## config.mk

```make
export PLATFORM = ihp-sg13g2
export DESIGN_NAME = tl_demux
export DESIGN_NICKNAME = d
export VERILOG_FILES = /design/src/rtl/tl_demux.sv
export SDC_FILE = /design/constraint.sdc
export NUM_CORES = 1
export LEC_CHECK = 0
export BUFFER_PORTS_ARGS = -buffer_cell sg13g2_buf_2
export CORE_AREA = 24 24 87 90
export DETAILED_ROUTE_END_ITERATION = 8
export DIE_AREA = 0 0 111 114
export PLACE_DENSITY_LB_ADDON = 0.08
export RECOVER_POWER = 100
export SLEW_MARGIN = 0
export SYNTH_ARGS = -nofsm -noshare
export SYNTH_HDL_FRONTEND = slang
export SYNTH_SLANG_ARGS = --single-unit
```

## constraint.sdc

```tcl
create_clock -name clk -period 1.2 [get_ports clk]
set_clock_uncertainty 0.2 [all_clocks]
set_input_delay 0.24 -clock clk [delete_from_list [all_inputs] [get_ports clk]]
set_output_delay 0.24 -clock clk [all_outputs]
set_load 0.1 [all_outputs]
```

## src/rtl/tl_demux.sv

```systemverilog
// 1-to-N response router: steers a valid/ready beat stream to one of N clients,
// locking multi-beat messages to the destination sampled on their first beat.
module tl_demux #(
    parameter int N      = 4,
    parameter int DATA_W = 8,
    parameter int SEL_W  = 2
) (
    input  logic              clk,
    input  logic              rst_n,
    input  logic              valid_i,
    output logic              ready_o,
    input  logic [DATA_W-1:0] data_i,
    input  logic [SEL_W-1:0]  sel_i,
    input  logic              last_i,
    output logic [N-1:0]      valid_o,
    input  logic [N-1:0]      ready_i,
    output logic [DATA_W-1:0] data_o,
    output logic              last_o,
    output logic              busy_o,
    output logic              drop_o
);

    localparam int SPAN = 1 << SEL_W;

    typedef enum logic {
        IDLE,
        BURST
    } state_t;

    state_t            state_q, state_d;
    logic [SEL_W-1:0]  locked_sel_q, locked_sel_d;

    logic              out_valid_q;
    logic [SEL_W-1:0]  out_sel_q;
    logic [DATA_W-1:0] out_data_q;
    logic              out_last_q;
    logic              drop_q;

    logic [SPAN-1:0]   ready_pad;
    logic [SPAN-1:0]   dest_mask;
    logic [SEL_W-1:0]  route;
    logic              route_ok;
    logic              sel_ready;
    logic              fire;
    logic              accept;
    logic              load;

    // Pad ready_i and build the legal-destination mask to the full index span,
    // so unused encodings (N not a power of two) index cleanly.
    always_comb begin
        ready_pad = '0;
        ready_pad[N-1:0] = ready_i;
        dest_mask = '0;
        for (int k = 0; k < SPAN; k++) begin
            dest_mask[k] = (k < N);
        end
    end

    always_comb begin
        route     = (state_q == BURST) ? locked_sel_q : sel_i;
        route_ok  = dest_mask[route];
        sel_ready = ready_pad[out_sel_q];
        fire      = out_valid_q && sel_ready;
        ready_o   = !out_valid_q || sel_ready || !route_ok;
        accept    = valid_i && ready_o;
        load      = accept && route_ok;
    end

    always_comb begin
        state_d      = state_q;
        locked_sel_d = locked_sel_q;
        case (state_q)
            IDLE: begin
                if (accept && !last_i) begin
                    state_d      = BURST;
                    locked_sel_d = sel_i;
                end
            end
            BURST: begin
                if (accept && last_i) begin
                    state_d = IDLE;
                end
            end
            default: state_d = IDLE;
        endcase
    end

    always_ff @(posedge clk or negedge rst_n) begin
        if (!rst_n) begin
            state_q      <= IDLE;
            locked_sel_q <= '0;
        end else begin
            state_q      <= state_d;
            locked_sel_q <= locked_sel_d;
        end
    end

    // Dropped beats never touch the output register, which keeps draining.
    always_ff @(posedge clk or negedge rst_n) begin
        if (!rst_n) begin
            out_valid_q <= 1'b0;
            out_sel_q   <= '0;
            out_data_q  <= '0;
            out_last_q  <= 1'b0;
            drop_q      <= 1'b0;
        end else begin
            drop_q <= accept && !route_ok;
            if (load) begin
                out_valid_q <= 1'b1;
                out_sel_q   <= route;
                out_data_q  <= data_i;
                out_last_q  <= last_i;
            end else if (fire) begin
                out_valid_q <= 1'b0;
            end
        end
    end

    always_comb begin
        valid_o = '0;
        for (int k = 0; k < N; k++) begin
            valid_o[k] = out_valid_q && (out_sel_q == SEL_W'(k));
        end
    end

    assign data_o = out_data_q;
    assign last_o = out_last_q;
    assign busy_o = (state_q == BURST);
    assign drop_o = drop_q;

endmodule

```

## ihp-sg13g2_excerpts/config.mk

```make
# Excerpt of ihp-sg13g2/config.mk
# A value set with ?= is a default, which the design's own settings replace.
export DONT_USE_CELLS += \
sg13g2_lgcp_1 \
sg13g2_sighold \
sg13g2_slgcp_1 \
sg13g2_dfrbp_2
export IO_PLACER_V ?= Metal2
export IO_PLACER_H ?= Metal3
export CORE_MARGIN ?= 17.5
export PLACE_DENSITY ?= 0.65
export MIN_ROUTING_LAYER    ?= Metal2
export MAX_ROUTING_LAYER    ?= Metal5
```

## ihp-sg13g2_excerpts/tech.lef

```lef
# Excerpt of ihp-sg13g2/lef/sg13g2_tech.lef
LAYER Metal1
  TYPE ROUTING ;
  DIRECTION HORIZONTAL ;
  PITCH 0.42 ;
  WIDTH 0.16 ;
END Metal1
LAYER Metal2
  TYPE ROUTING ;
  DIRECTION VERTICAL ;
  PITCH 0.48 ;
  WIDTH 0.20 ;
END Metal2
LAYER Metal3
  TYPE ROUTING ;
  DIRECTION HORIZONTAL ;
  PITCH 0.42 ;
  WIDTH 0.20 ;
END Metal3
LAYER Metal4
  TYPE ROUTING ;
  DIRECTION VERTICAL ;
  PITCH 0.48 ;
  WIDTH 0.20 ;
END Metal4
LAYER Metal5
  TYPE ROUTING ;
  DIRECTION HORIZONTAL ;
  PITCH 0.42 ;
  WIDTH 0.20 ;
END Metal5
# Excerpt of ihp-sg13g2/lef/sg13g2_stdcell.lef
SITE CoreSite
  CLASS CORE ;
  SIZE 0.48 BY 3.78 ;
END CoreSite
```

## ihp-sg13g2_excerpts/setRC.tcl

```tcl
# Excerpt of ihp-sg13g2/setRC.tcl
# kohm/um and pF/um, for estimates until the routed wires are extracted.
set_layer_rc -layer Metal2 -resistance 2.53519E-03 -capacitance 1.69121E-04
set_layer_rc -layer Metal3 -resistance 1.54329E-03 -capacitance 1.82832E-04
set_layer_rc -layer Metal4 -resistance 6.31424E-04 -capacitance 1.66454E-04
set_layer_rc -layer Metal5 -resistance 6.84051E-04 -capacitance 8.57431E-05
set_wire_rc -signal -resistance 2.07259E-03 -capacitance 1.73072E-04
set_wire_rc -clock -resistance 2.48603E-03 -capacitance 1.44812E-04
```

## ihp-sg13g2_excerpts/cells.lib

```liberty
/* Parts of the Liberty data used for synthesis and timing (excerpt, values as in the source).
   Cells: for some kinds of gate, the type with the most instances after synthesis. It also covers
   part of the worst setup path after layout. Delay tables are given for some arcs of that path.
   Where several tables fit an arc's edges, the slowest sets its delay; tables that set no delay on
   this path are left out. Further tables are examples, with their first few index points only.
   Everything else is left out. */
/* ihp-sg13g2/lib/sg13g2_stdcell_typ_1p20V_25C.lib */
library (sg13g2_stdcell_typ_1p20V_25C) {
  delay_model : table_lookup;
  capacitive_load_unit (1,pf);
  leakage_power_unit : "1pW";
  time_unit : "1ns";
  voltage_unit : "1V";
  nom_temperature : 25;
  nom_voltage : 1.2;
  operating_conditions (sg13g2_stdcell_typ_1p20V_25C) {
    process : 1;
    temperature : 25;
    voltage : 1.2;
  }
  lu_table_template (TIMING_DELAY_7x7ds1) {
    variable_1 : input_net_transition;
    variable_2 : total_output_net_capacitance;
  }
  power_lut_template (passive_POWER_7x1ds1) {
    variable_1 : input_transition_time;
  }
  cell (sg13g2_and2_1) {
    area : 9.072;
    cell_leakage_power : 137.61;
    pin (X) {
      direction : "output";
      function : "(A*B)";
    }
    pin (A) {
      direction : "input";
      capacitance : 0.00254256;
      rise_capacitance : 0.00254437;
      fall_capacitance : 0.00254074;
    }
    pin (B) {
      direction : "input";
      capacitance : 0.00253612;
      rise_capacitance : 0.0025895;
      fall_capacitance : 0.00248274;
    }
  }
  cell (sg13g2_dfrbpq_1) {
    area : 48.9888;
    cell_leakage_power : 510.516;
    pin (Q) {
      direction : "output";
      function : "IQ";
    }
    pin (CLK) {
      direction : "input";
      capacitance : 0.00276968;
      rise_capacitance : 0.00296935;
      fall_capacitance : 0.00253673;
      internal_power () {
        rise_power (passive_POWER_7x1ds1) {
          index_1 ("0.0186, 0.0966, 0.174");
          values ( \
            "0.0110468, 0.0106605, 0.0106869" \
          );
        }
      }
    }
    pin (D) {
      direction : "input";
      capacitance : 0.00141962;
      rise_capacitance : 0.00140953;
      fall_capacitance : 0.00142972;
    }
    pin (RESET_B) {
      direction : "input";
      capacitance : 0.00508666;
      rise_capacitance : 0.00509659;
      fall_capacitance : 0.00507838;
    }
    ff (IQ,IQN) {
      clear : "RESET_B'";
      clocked_on : "CLK";
      next_state : "D";
    }
  }
  cell (sg13g2_dfrbpq_2) {
    area : 50.8032;
    pin (Q) {
      direction : "output";
      function : "IQ";
      timing () {
        related_pin : "CLK";
        timing_sense : non_unate;
        timing_type : rising_edge;
        cell_rise (TIMING_DELAY_7x7ds1) {
          index_1 ("0.0186, 0.0966, 0.174, 0.3294, 0.6408, 1.263, 2.5074");
          index_2 ("0.001, 0.0468, 0.078, 0.1296, 0.216, 0.36, 0.6");
          values ( \
            "0.167479, 0.239245, 0.282804, 0.354412, 0.474129, 0.673521, 1.006", \
            "0.205028, 0.276785, 0.320311, 0.392013, 0.511729, 0.711206, 1.04357", \
            "0.230715, 0.302456, 0.345941, 0.417511, 0.537241, 0.736556, 1.0695", \
            "0.269105, 0.340814, 0.384362, 0.455974, 0.575667, 0.774967, 1.10725", \
            "0.3243, 0.396061, 0.439583, 0.511148, 0.630938, 0.830225, 1.16242", \
            "0.400433, 0.47233, 0.515871, 0.587529, 0.707205, 0.906748, 1.23883", \
            "0.502744, 0.575123, 0.618683, 0.690349, 0.810033, 1.00941, 1.34157" \
          );
        }
      }
    }
    pin (CLK) {
      direction : "input";
      capacitance : 0.00277906;
      rise_capacitance : 0.00297907;
      fall_capacitance : 0.00254571;
    }
    pin (D) {
      direction : "input";
      capacitance : 0.00142328;
      rise_capacitance : 0.00141333;
      fall_capacitance : 0.00143324;
    }
    pin (RESET_B) {
      direction : "input";
      capacitance : 0.00513072;
      rise_capacitance : 0.00514108;
      fall_capacitance : 0.00512209;
    }
    ff (IQ,IQN) {
      clear : "RESET_B'";
      clocked_on : "CLK";
      next_state : "D";
    }
  }
  cell (sg13g2_mux2_1) {
    area : 18.144;
    cell_leakage_power : 246.339;
    pin (X) {
      direction : "output";
      function : "(!S*A0)+(S*A1)";
      timing () {
        related_pin : "S";
        timing_sense : negative_unate;
        timing_type : combinational;
        when : "(A0 * !A1)";
        cell_fall (TIMING_DELAY_7x7ds1) {
          index_1 ("0.0186, 0.0966, 0.174, 0.3294, 0.6408, 1.263, 2.5074");
          index_2 ("0.001, 0.0234, 0.039, 0.0648, 0.108, 0.18, 0.3");
          values ( \
            "0.138607, 0.204684, 0.240811, 0.299048, 0.395457, 0.555442, 0.821987", \
            "0.171992, 0.237997, 0.274246, 0.332492, 0.428918, 0.58914, 0.855724", \
            "0.193266, 0.259153, 0.295551, 0.353757, 0.450214, 0.610351, 0.876965", \
            "0.223782, 0.289763, 0.326061, 0.384371, 0.480781, 0.640974, 0.90745", \
            "0.268417, 0.334422, 0.370815, 0.429111, 0.525507, 0.685743, 0.952196", \
            "0.330238, 0.396961, 0.433315, 0.491585, 0.588106, 0.748273, 1.01484", \
            "0.412935, 0.481315, 0.517845, 0.576458, 0.672935, 0.833431, 1.0999" \
          );
        }
      }
    }
    pin (A0) {
      direction : "input";
      capacitance : 0.00278055;
      rise_capacitance : 0.00282301;
      fall_capacitance : 0.00273808;
    }
    pin (A1) {
      direction : "input";
      capacitance : 0.00288461;
      rise_capacitance : 0.0029269;
      fall_capacitance : 0.00284232;
    }
    pin (S) {
      direction : "input";
      capacitance : 0.00505031;
      rise_capacitance : 0.00509659;
      fall_capacitance : 0.00500403;
    }
  }
}
```

-- Word-level counts from Yosys, hierarchy flattened
Cells that the tools add are included.
- order comparisons: 2
- reduce and logical (&&, ||, !) cells: 18
- bitwise operators: 1
- equal/unequal tests: 3
- multiplexer cells: 10
- operators with widths (operator ; number):
    1-bit logical AND ; 10
    2-bit by 3-bit < comparator with 1-bit output, second input constant ; 2
    1-bit 2-to-1 mux ; 6
    1-bit binary-select mux with 2-bit select ; 2
    2-bit equality test, second input constant ; 2
    1-bit zero test ; 3
    2-bit by 1-bit equality test with 1-bit output, second input constant ; 1
    2-bit zero test ; 1
    1-bit logical OR ; 2
    2-bit 2-to-1 mux ; 1
    1-bit one-hot mux with 2 select lines ; 1
    2-bit AND reduction ; 1
    2-bit nonzero test ; 1
    1-bit NOT ; 1
- bits in registers: 16
- output and inout port bits: 16
- word-level logic and storage cells: 41
- bits of input ports: 18

-- Longest topological paths before layout
- word-level depth: 9
- gate-level depth with buffers: 5
- gate-level depth less buffers: 4

-- Least setup slack after synthesis
No wires, ideal clock.
- kind: register to output
- from: register out_valid_q
- to: output port valid_o[0]
- path buffers: 0
- required time: 0.760 ns
- data arrival time: 0.964 ns
- cell stages (with the launch flop): 3
- path slack: -0.204 ns
- cells stage by stage: dfrbpq_1 > nor2b_1 > nor2b_1
- cells in the longest elaborated chain, start to end: 1
- ends and longest elaborated chain (element ; line ; source):
    start, declared ; 33 ; logic out_valid_q;
    start signal, assigned ; 101 ; out_valid_q <= 1'b0;
    start signal, assigned ; 109 ; out_valid_q <= 1'b1;
    start signal, assigned ; 114 ; out_valid_q <= 1'b0;
    1-bit logical AND ; 122 ; valid_o[k] = out_valid_q && (out_sel_q == SEL_W'(k));
    end, declared ; 15 ; output logic [N-1:0] valid_o,
Every way passes these cells.

-- Worst setup path in the final report
- from: register out_sel_q[0]
- to: output port ready_o
- cells in the longest elaborated chain, start to end: 4
- ends and longest elaborated chain (element ; line ; source):
    start, declared ; 34 ; logic [SEL_W-1:0] out_sel_q;
    start signal, assigned ; 110 ; out_sel_q <= route;
    1-bit binary-select mux with 2-bit select ; 62 ; sel_ready = ready_pad[out_sel_q];
    1-bit 2-to-1 mux (implied by the code) ; 62 ;
    1-bit logical OR (2 in series) ; 64 ; ready_o = !out_valid_q || sel_ready || !route_ok;
    end, declared ; 11 ; output logic ready_o,
Every way passes these cells. The select of a mux whose other input is x is not followed.

-- Use of the excerpt's cells after synthesis
- cells by type (cell type ; number ; area (um^2)):
    dfrbpq_1 ; 15 ; 734.8
    mux2_1 ; 15 ; 272.2
    and2_1 ; 2 ; 18.1
    types not in the excerpt (13) ; 19 ; 201.4
    all cells ; 51 ; 1226.5

-- Worst setup path after layout, arc by arc
Loads are pin plus wire capacitance. Wire resistance can move a delay away from a plain table lookup.
- kind: register to output
- launch clock arrival: 0.1761 ns
- arc by arc (cell type ; timing arc ; transitions ; input wire delay (ns) ; input transition (ns) ; fanout ; output load (pF) ; arc delay (ns)):
    dfrbpq_2 ; CLK->Q ; rise->rise ; 0.0000 ; 0.0454 ; 3 ; 0.0140 ; 0.2007
    mux2_1 ; S->X ; rise->fall ; 0.0002 ; 0.0417 ; 1 ; 0.0036 ; 0.1561
    or2_2 ; B->X ; fall->fall ; 0.0000 ; 0.0362 ; 2 ; 0.0064 ; 0.1312
    and2_2 ; B->X ; fall->fall ; 0.0000 ; 0.0378 ; 2 ; 0.0216 ; 0.1133
    buf_16 ; A->X ; fall->fall ; 0.0002 ; 0.0482 ; 1 ; 0.1037 ; 0.0945
- data arrival time: 0.8745 ns
- required time: 0.7600 ns
- path slack: -0.1145 ns

==> flow_metrics.py <==
metrics = {
    "placement": {
        "routabilityCongestion": 0.523,
        "portBuffers": 32,
        "place_inst": 90,
        "placed_area_sq_um": 1630,
        "hpwl_um": 2210,
    },
    "global_routing": {
        "metal2_usage_pct": 7.71,
        "grt_usage_pct": 3.15,
        "grt_use_metal3_pct": 5.20,
        "gr-usage-metal4_pct": 0,
        "antenna_found_initial": 0,
        "grt_start_max_net_pins": 9,
        "overflow": 0,
        "grt_pass1_wl_um": 4010,
        "busiest_layer": "Metal2",
        "first_global_vias": 586,
    },
    "floorplan": {
        "start_util_pct": 32.3,
        "coreArea_sq_um": 3800,
        "die_w_um": 111,
        "tapCellCount": 0,
        "ios": 34,
        "std_cell_rows": 16,
        "die_h_um": 114,
        "dieArea_sq_um": 12700,
    },
    "power_and_ir_drop": {
        "p_sw_share_pct": 42.7,
        "intPower_mw": 1.75,
        "pwr-share-comb_pct": 57.5,
        "p_leak_nw": 138,
        "switchingPower_mw": 1.31,
        "peakVddDrop_uv": 6590,
        "seqPwrFrac_pct": 36.1,
        "p_per_area_nw_per_um2": 1700,
        "power.share.clock_pct": 6.4,
    },
    "setup_path": {
        "cpLargestDelayFamily": "simple AND/OR/NAND/NOR gates",
        "r2r_cells": 8,
        "path_buf_inv": 1,
        "critPathArrivalTime_ps": 870,
        "startpoint": "out_sel_q[0]",
        "cp_max_fo": 3,
        "worstPathCellList": "mux2_1 -> or2_2 -> and2_2 -> buf_16",
        "critPathKind": "reg -> out",
        "worstPathRequired_ps": 760,
        "worst_r2r_endpoint": "busy_o",
        "slowest_delay_ps": 200,
        "start_kind": "flip-flop",
        "crit_slowest_cell": "dfrbpq_2",
        "cp-end-kind": "output port",
        "reg2reg_from": "out_sel_q[0]",
        "reg2reg_slack_ps": -50,
    },
    "timing": {
        "period_share_pct": 110,
        "finalCriticalPeriod_ps": 1310,
        "drv_fanout": 0,
        "setup_viol_count_final": 18,
        "finalHoldViolations": 0,
        "worst_slack_ps": -114,
        "rsz0062_at_grt": "yes",
        "worst_pin_slew_ps": 220,
        "relSlewSlack_pct": 91.2,
        "finalMaxSlewViolations": 0,
        "fmax_ghz": 0.761,
    },
    "clock_tree": {
        "cts_made_buffers": 5,
        "cts.path.max_buffers": 2,
        "clockRootBuffer": "buf_2",
        "cts_htree_levels": 2,
        "clock_latency_ps": 180,
        "cts_hold_buf": 0,
        "clock-sinks": 15,
        "clk_pin_slew_ps": 50,
        "cts_tree": "done",
    },
    "routing": {
        "drc": 0,
        "wl_per_cell_um": 25.7,
        "ant_nets": 0,
        "drt_pre_antenna_iters": 3,
        "post_drt_via_cell_ratio": 5.08,
        "vias": 523,
        "drt_wl_total_um": 2650,
        "drt_iter0_markers": 16,
    },
    "worst_hold_path": {
        "holdPathStages": 2,
        "hold_path_class": "in -> reg",
        "whs_endpoint": "out_valid_q",
        "min-delay-start": "valid_i",
    },
    "yosys": {
        "synth_warnings": 1,
        "ys_seq_area_share_pct": 59.9,
        "synthCells": 51,
        "syn_nets": 69,
        "ys_top_cells_by_count": "dfrbpq_1, mux2_1",
        "yosysUniqueCellTypes": 16,
        "synth_largest_area_cell": "dfrbpq_1",
        "synth_area_per_cell_sq_um": 24.0,
        "synthMuxAreaShare_pct": 25.4,
        "synth.area.top_cells": "dfrbpq_1, mux2_1, mux2_2, buf_8, and2_1",
        "synthSimpleGateAreaFrac_pct": 11.1,
        "synth-compound-area-share_pct": 0,
        "synthXorXnorAreaFrac_pct": 0,
        "synth_comb_area_leader": "multiplexers",
        "ys_seq_elements": 15,
        "syn_area_sq_um": 1230,
        "yosysTopAreaCellShare_pct": 59.9,
        "synthFlopType": "dfrbpq_1",
    },
    "cells_and_area": {
        "fin_area_sq_um": 1800,
        "drive_above_1_share_pct": 47.6,
        "diodes": 0,
        "syn_to_final_growth_pct": 46.6,
        "num-nets-final": 122,
        "final_cell_count_no_fill": 103,
    },
    "run": {
        "maxCapViolCount": 0,
    },
    "status": {
        "status": "finished, violations left",
        "violations": "setup timing",
    },
}
## layer usage
layer	wire (um)	share of wire, %	vias to the layer above
Metal2	1440	54	231
Metal5	0	0	-
Metal3	1210	46	2
Metal4	5	0.19	0
Metal1	-	-	290
## metrics by stage
stage	power, mW	TNS, ps	hold WS [ps]	utilization (%)	worst slack (ps)
final	3.06	-710	34.7	47.3	-114
after global routing	3.20	-1890	15.9	47.3	-175
after CTS	3.07	-666	28.3	46.6	-136
after detailed placement	2.76	-282	111	42.9	-33.8
after global placement	2.76	-272	110	42.9	-35.7
after floorplan	2.32	0	99.2	-	10.9
## power by group through the flow
stage / clock, mW / sequential (mW) / combinational (mW)
after floorplan: 0 / 1.68 / 0.637
after global placement: 0 / 1.12 / 1.65
after detailed placement: 0 / 1.12 / 1.64
after CTS: 0.207 / 1.11 / 1.75
after global routing: 0.234 / 1.13 / 1.83
final: 0.196 / 1.10 / 1.76
## layout by cell type, fill, tap and decap left out, types with 2 or more instances in the layout
master,netlist,layout
buf_1,1,13
buf_2,0,33
buf_8,1,6
dfrbpq_1,15,13
dfrbpq_2,0,2
inv_1,1,2
mux2_1,15,15
mux2_2,2,2
nand2_1,2,2
nand2b_1,2,2
nand3_1,2,2
nor2b_2,0,2
## kinds of logic after synthesis
group	after synthesis
simple gates	15
other cells	1
buf+inv	3
mux	17
flops	15
## worst max-delay path by stage
| stage | depth (start not counted) | slack, ps | end |
|---|---|---|---|
| 2_1_floorplan | 5 | 10 | busy_o |
| 3_3_place_gp | 6 | -40 | busy_o |
| 3_5_place_dp | 6 | -30 | last_o |
| 4_1_cts | 4 | -140 | ready_o |
| 5_1_grt | 4 | -170 | ready_o |
| 6_report | 4 | -110 | ready_o |
## registers in the layout (all words and copies together), names as in the netlist
signal	flops
busy_o	1
data_o	8
last_o	1
locked_sel_q	2
out_sel_q	2
out_valid_q	1
## layout make-up
cell class | instances | area [sq um]
fillers | 228 | 2000
flip-flops and latches | 15 | 738
repair buffers | 48 | 535
multi-input cells | 32 | 461
clock buffers | 5 | 45.4
tie cells | 1 | 7.26
clock inverters | 1 | 5.44
inverters | 1 | 5.44
## timing repair
action / 4_1_cts / 5_1_grt
setup buffers: 3 / 4
endpoints found under the setup margin: 5 / 19
pin swaps: 5 / 3
gates resized for setup: 11 / 0
No activity file was read; power rests on OpenSTA's default activity.
